<file path="src/rtl/tft_pix_win.sv">
// Windowed pixel source for the TFT path: places the decoded image at a
// per-frame latched position, issues buffer reads ahead of the pixel,
// and fills the rest of the screen with a selectable background pattern.
module tft_pix_win #(
  parameter int unsigned H_VALID = 800,
  parameter int unsigned V_VALID = 480,
  parameter int unsigned IMG_W   = 128,
  parameter int unsigned IMG_H   = 128,
  parameter int unsigned ADDR_W  = 16,
  parameter int unsigned RD_LAT  = 1
) (
  input  logic              tft_sclk_33m,
  input  logic              srst,
  input  logic [10:0]       pix_x,
  input  logic [10:0]       pix_y,
  input  logic              decode_finished,
  input  logic [10:0]       win_x0,
  input  logic [10:0]       win_y0,
  input  logic [1:0]        bg_mode,
  input  logic [15:0]       etc_rgb,
  output logic              rd_en,
  output logic [ADDR_W-1:0] address,
  output logic [15:0]       pix_data,
  output logic              frame_done
);

  localparam int unsigned XW   = $clog2(IMG_W);
  localparam int unsigned BAND = H_VALID / 10;

  localparam logic [15:0] BAR [10] = '{
    16'hF800, 16'hFC00, 16'hFFE0, 16'h07E0, 16'h07FF,
    16'h001F, 16'hF81F, 16'h0000, 16'hFFFF, 16'hD69A
  };

  typedef enum logic [1:0] {
    StIdle,
    StArmed,
    StShow
  } state_e;

  state_e      state, state_next;
  logic [10:0] lx0, ly0;

  logic        at_origin;
  logic        show_ok;
  logic        hit;
  logic [11:0] x12, y12, lx12, ly12;
  logic [10:0] dx, dy;
  logic [31:0] addr_full;
  logic [15:0] bar_col;
  logic [15:0] bg_col;

  // Delay line aligning hit/background with buffer read data.
  logic [RD_LAT:0] hit_pipe;
  logic [15:0]     bg_pipe [RD_LAT+1];

  assign at_origin = (pix_x == 11'd0) && (pix_y == 11'd0);

  // Next state: decode_finished low overrides everything.
  always_comb begin
    state_next = state;
    if (!decode_finished) begin
      state_next = StIdle;
    end else begin
      unique case (state)
        StIdle:  state_next = StArmed;
        StArmed: if (at_origin) state_next = StShow;
        StShow:  state_next = StShow;
        default: state_next = StIdle;
      endcase
    end
  end

  // Window hit test in 12 bits so lx0+IMG_W cannot wrap; off-screen parts are clipped.
  always_comb begin
    show_ok = (state == StShow) && (state_next != StIdle);
    x12     = {1'b0, pix_x};
    y12     = {1'b0, pix_y};
    lx12    = {1'b0, lx0};
    ly12    = {1'b0, ly0};
    hit     = show_ok
              && (pix_x < 11'(H_VALID)) && (pix_y < 11'(V_VALID))
              && (x12 >= lx12) && (x12 < lx12 + 12'(IMG_W))
              && (y12 >= ly12) && (y12 < ly12 + 12'(IMG_H));
    dx        = pix_x - lx0;
    dy        = pix_y - ly0;
    // IMG_W is a power of two, so row*IMG_W+col is a shift and concatenation.
    addr_full = (32'(dy) << XW) | 32'(dx[XW-1:0]);
  end

  // Background pattern, forced black unless an image frame is being shown.
  always_comb begin
    bar_col = BAR[0];
    for (int unsigned k = 1; k < 10; k++) begin
      if (32'(pix_x) >= k * BAND) bar_col = BAR[k];
    end
    if (32'(pix_x) >= H_VALID) bar_col = 16'h0000;

    bg_col = 16'h0000;
    if (show_ok) begin
      unique case (bg_mode)
        2'd1:    bg_col = bar_col;
        2'd2:    bg_col = 16'hD69A;
        2'd3:    bg_col = (pix_x[3] ^ pix_y[3]) ? 16'hFFFF : 16'h0000;
        default: bg_col = 16'h0000;
      endcase
    end
  end

  // State, window latch, read strobe/address, delay line and outputs.
  always_ff @(posedge tft_sclk_33m) begin
    if (!srst) begin
      state      <= StIdle;
      lx0        <= '0;
      ly0        <= '0;
      rd_en      <= 1'b0;
      address    <= '0;
      hit_pipe   <= '0;
      for (int unsigned k = 0; k <= RD_LAT; k++) bg_pipe[k] <= '0;
      pix_data   <= '0;
      frame_done <= 1'b0;
    end else begin
      state <= state_next;
      if (state_next == StShow && at_origin) begin
        lx0 <= win_x0;
        ly0 <= win_y0;
      end

      rd_en <= hit;
      if (hit) address <= addr_full[ADDR_W-1:0];

      hit_pipe   <= {hit_pipe[RD_LAT-1:0], hit};
      bg_pipe[0] <= bg_col;
      for (int unsigned k = 1; k <= RD_LAT; k++) bg_pipe[k] <= bg_pipe[k-1];

      pix_data   <= hit_pipe[RD_LAT] ? etc_rgb : bg_pipe[RD_LAT];
      frame_done <= show_ok && (pix_x == 11'(H_VALID - 1)) && (pix_y == 11'(V_VALID - 1));
    end
  end

endmodule

</file>
<file path="config.mk">
export PLATFORM = asap7
export DESIGN_NAME = tft_pix_win
export DESIGN_NICKNAME = d
export VERILOG_FILES = /design/src/rtl/tft_pix_win.sv
export SDC_FILE = /design/constraint.sdc
export NUM_CORES = 1
export LEC_CHECK = 0
export BUFFER_PORTS_ARGS = -buffer_cell BUFx4_ASAP7_75t_R
export CAP_MARGIN = 20
export CORE_ASPECT_RATIO = 0.7
export CORE_MARGIN = 0.5
export CORE_UTILIZATION = 48
export CORNER = BC
export DETAILED_ROUTE_END_ITERATION = 8
export GPL_TIMING_DRIVEN = 1
export PLACE_DENSITY_LB_ADDON = 0.05
export REMOVE_ABC_BUFFERS = 1
export SLEW_MARGIN = 10
export SYNTH_ARGS = -nofsm -noshare
export SYNTH_HDL_FRONTEND = slang
export SYNTH_SLANG_ARGS = --single-unit
</file>
<file path="constraint.sdc">
# times in ps, capacitances in fF
create_clock -name tft_sclk_33m -period 360 [get_ports tft_sclk_33m]
set_input_delay 54 -clock tft_sclk_33m [delete_from_list [all_inputs] [get_ports tft_sclk_33m]]
set_output_delay 54 -clock tft_sclk_33m [all_outputs]
set_load 2 [all_outputs]
</file>
==> results of run 1 <==
-- cell usage in the layout, fill, tap and decap left out, drive strengths merged, types with 6 or more instances in the layout --
| master | Yosys | final |
|---|---|---|
| OA21 | 12 | 12 |
| OR5 | 19 | 19 |
| INV | 69 | 73 |
| AO21 | 33 | 33 |
| FA | 6 | 6 |
| DFFHQN | 73 | 73 |
| OR2 | 11 | 11 |
| OR4 | 6 | 6 |
| OA211 | 32 | 32 |
| AOI21 | 9 | 9 |
| NOR2 | 25 | 25 |
| AND4 | 10 | 10 |
| XNOR2 | 12 | 12 |
| OAI21 | 17 | 17 |
| XOR2 | 16 | 16 |
| AOI221 | 6 | 6 |
| AND2 | 31 | 31 |
| BUF | 40 | 112 |
| AO221 | 6 | 6 |
| OR3 | 13 | 13 |
| NAND2 | 47 | 47 |
-- flip-flops by register name (all words and copies together), names as in the netlist --
signal / cells
pix_data: 16
ly0: 11
hit_pipe: 2
lx0: 11
bg_pipe: 14
frame_done: 1
state: 2
address: 16
-- logic make-up (layout without fill, tap and decap cells) --
logic type	count (synthesis)	count (layout)	synth area share [%]
flops	73	73	31.8
compound gates	136	136	24.2
xor+xnor	28	28	6.70
buf+inv	109	185	10.3
fa+ha+maj	11	11	2.81
simple gates	172	172	24.2
-- layout make-up --
cell class / count / area share [%]
Multi-Input combinational cell: 347 / 50.4
Sequential cell: 73 / 27.6
Timing Repair Buffer: 100 / 13.2
Inverter: 69 / 3.92
Tap cell: 72 / 2.72
Clock buffer: 12 / 1.68
Clock inverter: 4 / 0.416
-- layer usage --
layer	global-route usage [%]	vias to the layer above	routed length (microns)
M7	0	-	0
M4	3.86	78	115
M5	3.13	0	53
M1	-	1952	-
M6	0	0	0
M2	25.0	2658	572
M3	16.9	273	554
-- power groups by stage --
stage	Combinational, W	Sequential [W]	Clock [W]
2_1_floorplan	0.0000450	0.000316	0
3_3_place_gp	0.0000898	0.000316	0
3_5_place_dp	0.0000901	0.000316	0
4_1_cts	0.0000902	0.000305	0.000208
5_1_grt	0.0000939	0.000304	0.000218
6_report	0.0000904	0.000305	0.000204
-- metrics by stage --
| stage | hold slack (ps) | total power (W) | util [%] | instance area (sq um) |
|---|---|---|---|---|
| floorplan | 32.8 | 0.000361 | - | 63.2 |
| detailed placement | 33.3 | 0.000406 | 55.3 | 75.4 |
| global placement | 33.2 | 0.000406 | 55.3 | 75.4 |
| finish | 22.9 | 0.000600 | 56.5 | 77.1 |
| global route | 19.8 | 0.000616 | 56.5 | 77.1 |
| CTS | 20.8 | 0.000603 | 56.5 | 77.1 |
-- worst max-delay path, stage by stage (launching register included) --
cell	delay (ps)
DFFHQNx1	46
INVx1	16
FAx1	17
INVx1	13
FAx1	18
INVx1	14
FAx1	22
AOI21x1	21
OAI21x1	11
AO32x1	32
AO221x1	38
OR5x1	36
OA211x2	26
-- how the worst max path moves through the flow --
stage	from	to	slack, ps	depth (start not counted)
5_1_grt	ly0[1]	address[2]	34	12
3_3_place_gp	pix_y[0]	address[15]	27	13
4_1_cts	ly0[1]	address[2]	48	12
3_5_place_dp	pix_x[0]	address[2]	19	13
6_report	ly0[1]	address[2]	47	12
2_1_floorplan	pix_y[9]	lx0[0]	45	5
==> reports/qor.json, run 1 <==
{
  "cell_area_after_technology_mapping_sq_um": 67.0,
  "power_leakage_nw": 51.5,
  "clock_tree.buffer_depth": 2,
  "async_set_or_reset_flop_fraction_in_the_synthesized_netlist_pct": 0,
  "final.setup.worst_slack_ps": 47.0,
  "hold-path-cell-count": 2,
  "ys_top_cells_by_area": "DFFHQNx1 (32%), NAND2x1 (6.1%), OA211x2 (5.6%)",
  "pwr_density_cell_nw_per_um2": 7780,
  "rr_endpoint": "address[2]",
  "worstSetupPathType": "reg2reg",
  "timing.final.hold_violations": 0,
  "wl_per_cell_microns": 1.91,
  "root_buffer": "BUFx4",
  "power.ir.vdd_worst_uv": 3050,
  "totalNegativeSetupSlack_ps": 0,
  "cellInternalPower_w": 0.000443,
  "io-pin-count": 99,
  "cts_tree": "done",
  "worst-endpoint-arrival_ps": 360,
  "drt_drc_violations_left": 0,
  "max-slew-margin-rel_pct": 56.7,
  "antenna_cells": 0,
  "drt-initial-drc-count": 76,
  "detail_route.vias_per_cell": 7.33,
  "dp_worst_setup_slack_ps": 18.6,
  "holdCritStartpoint": "decode_finished",
  "multi_input_area_sq_um": 38.9,
  "cts_resized": 0,
  "setup.worst_path.start_class": "flip-flop",
  "area_growth_syn_to_layout_pct": 14.9,
  "run_status": "finished clean",
  "pwr-share-clk_pct": 34.1,
  "detailedPlacementHpwl_microns": 1010,
  "floorplan.initialDensity_pct": 49.1,
  "total_number_of_nets_in_the_final_design": 671,
  "finalSetupViolCount": 0,
  "min_to": "state[1]",
  "dpl.cell_count": 661,
  "core.rowCount": 36,
  "net_switching_power_w": 0.000157,
  "maxCapViolCount": 0,
  "critical_path.max_fanout": 8,
  "place_congestion": 0.563,
  "tightestPinTransition_ps": 139,
  "fillCellCount": 754,
  "share_of_layout_cells_above_drive_strength_1_pct": 40.5,
  "setup.reg_to_reg.worst_slack_ps": 47,
  "combinationalPowerShare_pct": 15.1,
  "hp-class": "in2reg",
  "detail-route-antenna-nets": 0,
  "finalCriticalPeriod_ps": 313,
  "drt-pass1-iter-count": 2,
  "post_synthesis_sequential_area_ratio_pct": 31.8,
  "synthMostInstantiatedCell": "DFFHQNx1",
  "timing.fmax_mhz": 3190,
  "power.share.switching_pct": 26.1,
  "finalCritPeriodShare_pct": 87.0,
  "seq_area_sq_um": 21.3,
  "grt_overflow": 0,
  "pin_count_of_the_biggest_net_entering_global_routing": 65,
  "port_buffers": 98,
  "worst-r2r-cell-count": 12,
  "worst_r2r_startpoint": "ly0[1]",
  "die-width_microns": 15.1,
  "via_count": 4961,
  "core_area_sq_um": 136,
  "synth.lib_cells_used.distinct": 40,
  "dieArea_sq_um": 165,
  "critPathRequiredTime_ps": 407,
  "track_usage_pct": 9.90,
  "netlist.top_cell.by_area": "DFFHQNx1",
  "first_global_vias": 4526,
  "synth_top_area_share_pct": 31.8,
  "timing.critical_path.to_type": "flip-flop",
  "register_bit_total_from_synthesis": 73,
  "rsz_0062_raised_after_global_routing": "no",
  "cts.reportedPaths.clkPinSlew_ps": 18,
  "cts_setup_buffers": 0,
  "synth_top_flop_cell": "DFFHQNx1",
  "synth_instances": 529,
  "cts-buffers-inserted": 9,
  "synth_area_per_cell_sq_um": 0.127,
  "pwr-share-seq_pct": 50.8,
  "layout.cells.non_filler": 677,
  "finClkSkew_ps": 3.19,
  "first_pass_grt_wire_length_microns": 2110,
  "final_max_slew_viol_count": 0,
  "number_of_levels_in_the_clock_h_tree": 3,
  "number_of_warnings_issued_by_yosys": 1,
  "worstSkewPairLatency_ps": 48,
  "yosys-top-cells-count": "DFFHQNx1 (73), INVx1 (69), NAND2x1 (47)",
  "chipHeight_microns": 10.9,
  "cts_hold_buf": 0,
  "clock_sink_count": 73,
  "totalWireLength_microns": 1300
}
No activity file was read; power rests on OpenSTA's default activity.
==> run 2: changes to the inputs <==
--- a/config.mk
+++ b/config.mk
@@ -14,6 +14,7 @@
 export DETAILED_ROUTE_END_ITERATION = 8
 export GPL_TIMING_DRIVEN = 1
 export PLACE_DENSITY_LB_ADDON = 0.05
+export RECOVER_POWER = 50
 export REMOVE_ABC_BUFFERS = 1
 export SLEW_MARGIN = 10
 export SYNTH_ARGS = -nofsm -noshare
==> reports/qor.json, run 2 (same netlist as run 1, synthesis figures left out) <==
{
  "total_power": {"value": 0.000599, "unit": "W", "change": "was 0.000600 W"},
  "totalWireLength": {"value": 1300, "unit": "microns", "change": "unchanged"},
  "total_number_of_nets_in_the_final_design": {"value": 671, "change": "unchanged"},
  "setup.reg_to_reg.worst_slack": {"value": 47, "unit": "ps", "change": "about the same"},
  "io-pin-count": {"value": 99, "change": "unchanged"},
  "worst-r2r-cell-count": {"value": 12, "change": "unchanged"},
  "fillCellCount": {"value": 754, "change": "unchanged"},
  "timing.final.hold_violations": {"value": 0, "change": "unchanged"},
  "clock_tree.buffer_depth": {"value": 2, "change": "unchanged"},
  "finalCriticalPeriod": {"value": 313, "unit": "ps", "change": "about the same"},
  "critPathRequiredTime": {"value": 406, "unit": "ps", "change": "was 407 ps"},
  "crit_path_start": {"value": "ly0[1]", "change": "unchanged"},
  "cts-buffers-inserted": {"value": 9, "change": "unchanged"},
  "worst-endpoint-arrival": {"value": 360, "unit": "ps", "change": "about the same"},
  "cts_resized": {"value": 0, "change": "unchanged"},
  "seq_area": {"value": 21.3, "unit": "sq um", "change": "unchanged"},
  "drt-pass1-iter-count": {"value": 2, "change": "unchanged"},
  "combinationalPowerShare": {"value": 15.1, "unit": "%", "change": "about the same"},
  "core.rowCount": {"value": 36, "change": "unchanged"},
  "tightestPinTransition": {"value": 198, "unit": "ps", "change": "was 139 ps"},
  "setup.worst_path.start_class": {"value": "flip-flop", "change": "unchanged"},
  "first_global_vias": {"value": 4526, "change": "unchanged"},
  "clock_sink_count": {"value": 73, "change": "unchanged"},
  "first_pass_grt_wire_length": {"value": 2110, "unit": "microns", "change": "unchanged"},
  "floorplan.initialDensity": {"value": 49.1, "unit": "%", "change": "unchanged"},
  "detail_route.vias_per_cell": {"value": 7.33, "change": "about the same"},
  "worstSkewPairLatency": {"value": 48, "unit": "ps", "change": "about the same"},
  "run_status": {"value": "finished clean", "change": "unchanged"},
  "number_of_levels_in_the_clock_h_tree": {"value": 3, "change": "unchanged"},
  "pwr_density_cell": {"value": 7780, "unit": "nW/um^2", "change": "about the same"},
  "cts.reportedPaths.clkPinSlew": {"value": 18, "unit": "ps", "change": "about the same"},
  "worst_r2r_startpoint": {"value": "ly0[1]", "change": "unchanged"},
  "final_max_slew_viol_count": {"value": 0, "change": "unchanged"},
  "crit_chain": {"value": "INVx1 > FAx1 > INVx1 > FAx1 > INVx1 > FAx1 > AOI21x1 > OAI21x1 > AO32x1 > AO221x1 > OR5x1 > OA211x2", "change": "unchanged"},
  "rsz_0062_raised_after_global_routing": {"value": "no", "change": "unchanged"},
  "power_leakage": {"value": 51.4, "unit": "nW", "change": "was 51.5 nW"},
  "power.ir.vdd_worst": {"value": 3050, "unit": "uV", "change": "about the same"},
  "detailedPlacementHpwl": {"value": 1010, "unit": "microns", "change": "unchanged"},
  "finalSetupViolCount": {"value": 0, "change": "unchanged"},
  "critical_path.max_fanout": {"value": 8, "change": "unchanged"},
  "share_of_layout_cells_above_drive_strength_1": {"value": 40.5, "unit": "%", "change": "unchanged"},
  "max-slew-margin-rel": {"value": 38.1, "unit": "%", "change": "was 56.7%"},
  "layout.cells.non_filler": {"value": 677, "change": "unchanged"},
  "finalCritPeriodShare": {"value": 87.1, "unit": "%", "change": "was 87.0%"},
  "pwr-share-seq": {"value": 50.8, "unit": "%", "change": "about the same"},
  "port_buffers": {"value": 98, "change": "unchanged"},
  "timing.critical_path.to_type": {"value": "flip-flop", "change": "unchanged"},
  "final_design_area_no_fill": {"value": 77.0, "unit": "sq um", "change": "was 77.1 sq um"},
  "timing.critical_path.slowest_cell_delay": {"value": 46, "unit": "ps", "change": "about the same"},
  "totalNegativeSetupSlack": {"value": 0, "unit": "ps", "change": "unchanged"},
  "hp-class": {"value": "in2reg", "change": "unchanged"},
  "grt_overflow": {"value": 0, "change": "unchanged"},
  "track_usage": {"value": 9.90, "unit": "%", "change": "unchanged"},
  "root_buffer": {"value": "BUFx4", "change": "unchanged"},
  "antenna_cells": {"value": 0, "change": "unchanged"},
  "cts_hold_buf": {"value": 0, "change": "unchanged"},
  "rr_endpoint": {"value": "address[2]", "change": "unchanged"},
  "layout.cells.most_common_list": {"value": "BUFx4 (105), DFFHQNx1 (73), INVx1 (69)", "change": "was BUFx4 (107), DFFHQNx1 (73), INVx1 (69)"},
  "area_growth_syn_to_layout": {"value": 14.9, "unit": "%", "change": "about the same"},
  "holdWs": {"value": 22.9, "unit": "ps", "change": "about the same"},
  "wl_per_cell": {"value": 1.91, "unit": "microns", "change": "unchanged"},
  "via_count": {"value": 4965, "change": "was 4961"},
  "power.share.switching": {"value": 26.1, "unit": "%", "change": "about the same"},
  "dieArea": {"value": 165, "unit": "sq um", "change": "unchanged"},
  "dpl.cell_count": {"value": 661, "change": "unchanged"},
  "core_area": {"value": 136, "unit": "sq um", "change": "unchanged"},
  "endpoint": {"value": "address[2]", "change": "unchanged"},
  "cts_tree": {"value": "done", "change": "unchanged"},
  "die-width": {"value": 15.1, "unit": "microns", "change": "unchanged"},
  "multi_input_area": {"value": 38.9, "unit": "sq um", "change": "unchanged"},
  "largest_registers": {"value": "address (16), pix_data (16), bg_pipe (14)", "change": "unchanged"},
  "cp_max_stage_cell": {"value": "DFFHQNx1", "change": "unchanged"},
  "timing.fmax": {"value": 3190, "unit": "MHz", "change": "about the same"},
  "layout_commonest_cell": {"value": "BUFx4", "change": "unchanged"},
  "detail-route-antenna-nets": {"value": 0, "change": "unchanged"},
  "pin_count_of_the_biggest_net_entering_global_routing": {"value": 65, "change": "unchanged"},
  "pwr-share-clk": {"value": 34.1, "unit": "%", "change": "about the same"},
  "cts_setup_buffers": {"value": 0, "change": "unchanged"},
  "place_congestion": {"value": 0.563, "change": "unchanged"},
  "net_switching_power": {"value": 0.000157, "unit": "W", "change": "about the same"},
  "drt_drc_violations_left": {"value": 0, "change": "unchanged"},
  "place_area": {"value": 75.4, "unit": "sq um", "change": "unchanged"},
  "drt-initial-drc-count": {"value": 83, "change": "was 76"},
  "cellInternalPower": {"value": 0.000443, "unit": "W", "change": "about the same"},
  "maxCapViolCount": {"value": 0, "change": "unchanged"},
  "chipHeight": {"value": 10.9, "unit": "microns", "change": "unchanged"},
  "finClkSkew": {"value": 3.14, "unit": "ps", "change": "was 3.19 ps"},
  "worstSetupPathType": {"value": "reg2reg", "change": "unchanged"}
}
-- run 2: cell types whose count changed in the layout (fill, tap and decap cells not counted) --
cell and change:
BUFx2 +2, BUFx4 -2
-- run 2: routing by layer --
metal / vias up / routed length [microns] / global-route usage, %
M5: 0 / 53 / 3.13
M2: 2660 / 573 / 25.0
M3: 275 / 554 / 16.9
M6: 0 / 0 / 0
M1: 1952 / - / -
M4: 78 / 115 / 3.86
M7: - / 0 / 0
-- run 2: per-stage QoR --
step / setup slack, ps / util [%]
global route: 33.6 / 56.4
finish: 46.6 / 56.4
detailed placement: 18.6 / 55.3
global placement: 26.8 / 55.3
floorplan: 44.9 / -
CTS: 47.8 / 56.5
-- run 2: worst min-delay path by stage --
stage,depth (start not counted),to,startpoint,slack [ps]
2_1_floorplan,1,bg_pipe[0][18],bg_pipe[0][2],33
3_3_place_gp,1,bg_pipe[0][18],bg_pipe[0][2],33
3_5_place_dp,1,bg_pipe[0][25],bg_pipe[0][9],33
4_1_cts,2,state[1],decode_finished,21
5_1_grt,2,state[1],decode_finished,20
6_report,2,state[1],decode_finished,23
-- run 2: cell type report --
class                   instances  area share [%]
clock inverters                 4           0.417
well taps                      72            2.73
inverters                      69            3.92
multi-input cells             347            50.5
clock buffers                  12            1.69
repair buffers                100            13.1
flip-flops and latches         73            27.6
-- run 2: power by group through the flow --
stage	combinational (W)	clock (W)	sequential, W
finish	0.0000902	0.000204	0.000305
global route	0.0000938	0.000218	0.000304
CTS	0.0000902	0.000208	0.000305
detailed placement	0.0000901	0	0.000316
global placement	0.0000898	0	0.000316
floorplan	0.0000450	0	0.000316
-- run 2: critical path: cells and delay by family, from the launching register on --
kind / cells / cell delay, ps
simple gates: 1 / 36
flops: 1 / 46
buf+inv: 3 / 43
fa+ha+maj: 3 / 57
compound gates: 5 / 128
==> run 3: changes to the inputs <==
--- a/config.mk
+++ b/config.mk
@@ -11,6 +11,7 @@
 export CORE_MARGIN = 0.5
 export CORE_UTILIZATION = 48
 export CORNER = BC
+export CTS_BUF_LIST = BUFx2_ASAP7_75t_R
 export DETAILED_ROUTE_END_ITERATION = 8
 export GPL_TIMING_DRIVEN = 1
 export PLACE_DENSITY_LB_ADDON = 0.05
==> constraint.sdc (replaced) <==
# times in ps, capacitances in fF
create_clock -name tft_sclk_33m -period 390 [get_ports tft_sclk_33m]
set_input_delay 58.5 -clock tft_sclk_33m [delete_from_list [all_inputs] [get_ports tft_sclk_33m]]
set_output_delay 58.5 -clock tft_sclk_33m [all_outputs]
set_load 2 [all_outputs]
==> reports/qor.json, run 3 (same netlist as run 1, synthesis figures left out) <==
{
  "floorplan.initialDensity": {"value": 49.1, "unit": "%", "change": "unchanged"},
  "core.rowCount": {"value": 36, "change": "unchanged"},
  "global_route.usage.m4": {"value": 3.13, "unit": "%", "change": "was 3.86%"},
  "antenna_cells": {"value": 0, "change": "unchanged"},
  "finalSetupViolCount": {"value": 0, "change": "unchanged"},
  "critical_path.max_fanout": {"value": 8, "change": "unchanged"},
  "worstSetupPathType": {"value": "reg2reg", "change": "unchanged"},
  "finalCriticalPeriod": {"value": 314, "unit": "ps", "change": "was 313 ps"},
  "cts_setup_buffers": {"value": 0, "change": "unchanged"},
  "cts_tree": {"value": "done", "change": "unchanged"},
  "pwr_density_cell": {"value": 6570, "unit": "nW/um^2", "change": "was 7780 nW/um^2"},
  "totalWireLength": {"value": 1290, "unit": "microns", "change": "was 1300 microns"},
  "drt-pass1-iter-count": {"value": 4, "change": "was 2"},
  "rr_endpoint": {"value": "address[11]", "change": "was address[2]"},
  "power_leakage": {"value": 50.9, "unit": "nW", "change": "was 51.4 nW"},
  "pin_count_of_the_biggest_net_entering_global_routing": {"value": 65, "change": "unchanged"},
  "worst-r2r-cell-count": {"value": 12, "change": "unchanged"},
  "timing.fmax": {"value": 3190, "unit": "MHz", "change": "about the same"},
  "drt-initial-drc-count": {"value": 148, "change": "was 83"},
  "total_number_of_nets_in_the_final_design": {"value": 672, "change": "was 671"},
  "via_count": {"value": 4902, "change": "was 4965"},
  "chipHeight": {"value": 10.9, "unit": "microns", "change": "unchanged"},
  "grt-busiest-layer": {"value": "M2", "change": "unchanged"},
  "worst_r2r_startpoint": {"value": "ly0[0]", "change": "was ly0[1]"},
  "maxCapViolCount": {"value": 0, "change": "unchanged"},
  "layout.cells.most_common_list": {"value": "BUFx4 (96), DFFHQNx1 (73), INVx1 (69)", "change": "was BUFx4 (105), DFFHQNx1 (73), INVx1 (69)"},
  "largest_registers": {"value": "address (16), pix_data (16), bg_pipe (14)", "change": "unchanged"},
  "layout_commonest_cell": {"value": "BUFx4", "change": "unchanged"},
  "pwr-share-clk": {"value": 27.6, "unit": "%", "change": "was 34.1%"},
  "wl_per_cell": {"value": 1.91, "unit": "microns", "change": "about the same"},
  "final_design_area_no_fill": {"value": 76.5, "unit": "sq um", "change": "was 77.0 sq um"},
  "run_status": {"value": "finished clean", "change": "unchanged"},
  "rsz_0062_raised_after_global_routing": {"value": "no", "change": "unchanged"},
  "cts.reportedPaths.clkPinSlew": {"value": 27, "unit": "ps", "change": "was 18 ps"},
  "first_global_vias": {"value": 4480, "change": "was 4526"},
  "drt_drc_violations_left": {"value": 0, "change": "unchanged"},
  "timing.critical_path.slowest_cell_delay": {"value": 50, "unit": "ps", "change": "was 46 ps"},
  "core_area": {"value": 136, "unit": "sq um", "change": "unchanged"},
  "root_buffer": {"value": "BUFx2", "change": "was BUFx4"},
  "pwr-share-seq": {"value": 55.8, "unit": "%", "change": "was 50.8%"},
  "timing.final.hold_violations": {"value": 0, "change": "unchanged"},
  "place_area": {"value": 75.5, "unit": "sq um", "change": "was 75.4 sq um"},
  "max-slew-margin-rel": {"value": 36.9, "unit": "%", "change": "was 38.1%"},
  "io-pin-count": {"value": 99, "change": "unchanged"},
  "finalCritPeriodShare": {"value": 80.4, "unit": "%", "change": "was 87.1%"},
  "worst-endpoint-arrival": {"value": 348, "unit": "ps", "change": "was 360 ps"},
  "finClkSkew": {"value": 4.09, "unit": "ps", "change": "was 3.14 ps"},
  "clock_tree.buffer_depth": {"value": 2, "change": "unchanged"},
  "place_congestion": {"value": 0.560, "change": "was 0.563"},
  "grtUsagem3": {"value": 17.1, "unit": "%", "change": "was 16.9%"},
  "number_of_levels_in_the_clock_h_tree": {"value": 3, "change": "unchanged"},
  "critical-path-top-cell-by-count": "FAx1",
  "power.ir.vdd_worst": {"value": 2050, "unit": "uV", "change": "was 3050 uV"},
  "dieArea": {"value": 165, "unit": "sq um", "change": "unchanged"},
  "combinationalPowerShare": {"value": 16.6, "unit": "%", "change": "was 15.1%"},
  "detailedPlacementHpwl": {"value": 1010, "unit": "microns", "change": "about the same"},
  "min_to": {"value": "state[1]", "change": "unchanged"},
  "grtUsagem2": {"value": 25.3, "unit": "%", "change": "was 25.0%"},
  "holdCritStartpoint": {"value": "decode_finished", "change": "unchanged"},
  "worstSkewPairLatency": {"value": 47, "unit": "ps", "change": "was 48 ps"},
  "setup.reg_to_reg.worst_slack": {"value": 76, "unit": "ps", "change": "was 47 ps"},
  "timing.critical_path.to_type": {"value": "flip-flop", "change": "unchanged"},
  "detail-route-antenna-nets": {"value": 0, "change": "unchanged"},
  "die-width": {"value": 15.1, "unit": "microns", "change": "unchanged"},
  "cts_hold_buf": {"value": 0, "change": "unchanged"},
  "port_buffers": {"value": 98, "change": "unchanged"},
  "clock_sink_count": {"value": 73, "change": "unchanged"},
  "final_core_utilization": {"value": 56.1, "unit": "%", "change": "was 56.4%"},
  "net_switching_power": {"value": 0.000138, "unit": "W", "change": "was 0.000157 W"},
  "setup.worst_path.start_class": {"value": "flip-flop", "change": "unchanged"},
  "hold-path-cell-count": {"value": 2, "change": "unchanged"},
  "grt_overflow": {"value": 0, "change": "unchanged"},
  "totalNegativeSetupSlack": {"value": 0, "unit": "ps", "change": "unchanged"},
  "cts-buffers-inserted": {"value": 9, "change": "unchanged"},
  "share_of_layout_cells_above_drive_strength_1": {"value": 40.5, "unit": "%", "change": "unchanged"},
  "cp_max_stage_cell": {"value": "DFFHQNx1", "change": "unchanged"},
  "first_pass_grt_wire_length": {"value": 2120, "unit": "microns", "change": "was 2110 microns"},
  "power.share.switching": {"value": 27.4, "unit": "%", "change": "was 26.1%"},
  "critPathRequiredTime": {"value": 425, "unit": "ps", "change": "was 406 ps"},
  "area_growth_syn_to_layout": {"value": 14.1, "unit": "%", "change": "was 14.9%"},
  "cellInternalPower": {"value": 0.000365, "unit": "W", "change": "was 0.000443 W"},
  "detail_route.vias_per_cell": {"value": 7.24, "change": "was 7.33"},
  "cts_resized": {"value": 0, "change": "unchanged"},
  "final_max_slew_viol_count": {"value": 0, "change": "unchanged"},
  "hp-class": {"value": "in2reg", "change": "unchanged"},
  "tightestPinTransition": {"value": 202, "unit": "ps", "change": "was 198 ps"},
  "crit_chain": {"value": "NOR2x1 > FAx1 > INVx1 > FAx1 > INVx1 > FAx1 > AOI21x1 > OAI21x1 > AO32x1 > AOI221x1 > AND5x1 > OAI21x1", "change": "was INVx1 > FAx1 > INVx1 > FAx1 > INVx1 > FAx1 > AOI21x1 > OAI21x1 > AO32x1 > AO221x1 > OR5x1 > OA211x2"},
  "track_usage": {"value": 9.96, "unit": "%", "change": "was 9.90%"}
}
## run 3: power groups by stage
stage	sequential [W]	clock (W)	combinational (W)
3_3_place_gp	0.000292	0	0.0000833
3_5_place_dp	0.000292	0	0.0000837
5_1_grt	0.000281	0.000151	0.0000870
6_report	0.000280	0.000138	0.0000836
4_1_cts	0.000280	0.000142	0.0000839
2_1_floorplan	0.000292	0	0.0000415
## run 3: how the worst max path moves through the flow
stage | endpoint | startpoint | slack (ps)
final | address[11] | ly0[0] | 76
after global routing | address[8] | ly0[1] | 63
after CTS | address[2] | ly0[1] | 75
after detailed placement | address[2] | pix_y[0] | 44
after global placement | address[15] | pix_y[0] | 52
after floorplan | lx0[0] | pix_y[9] | 70
## run 3: routing by layer
metal  vias up  wire length (microns)
M6           0                      0
M3         284                    552
M4          76                    124
M7           -                      0
M2        2589                    563
M1        1953                      -
M5           0                     54
## run 3: final cells by class
| cell class | instances | area (sq um) |
|---|---|---|
| clock buffer | 11 | 0.802 |
| clock inverter | 4 | 0.262 |
| fill | 755 | 60.0 |
| inverter | 69 | 3.02 |
| multi-input combinational | 347 | 38.9 |
| sequential | 73 | 21.3 |
| tap | 72 | 2.10 |
| timing repair buffer | 101 | 10.2 |
## run 3: per-stage QoR
stage / hold WS [ps] / instances / total power (W) / setup WS [ps]
2_1_floorplan: 32.8 / 489 / 0.000333 / 70.4
3_3_place_gp: 33.2 / 662 / 0.000375 / 52.2
3_5_place_dp: 33.6 / 662 / 0.000376 / 43.7
4_1_cts: 23.2 / 677 / 0.000506 / 74.7
5_1_grt: 21.7 / 677 / 0.000518 / 63.3
6_report: 26.6 / 677 / 0.000502 / 76.3
## run 3: worst max-delay path, delay by kind of cell, from the launching register on
family	cells	cell delay, ps
flops	1	50
compound gates	5	92
simple gates	2	63
fa+ha+maj	3	65
buf+inv	2	26
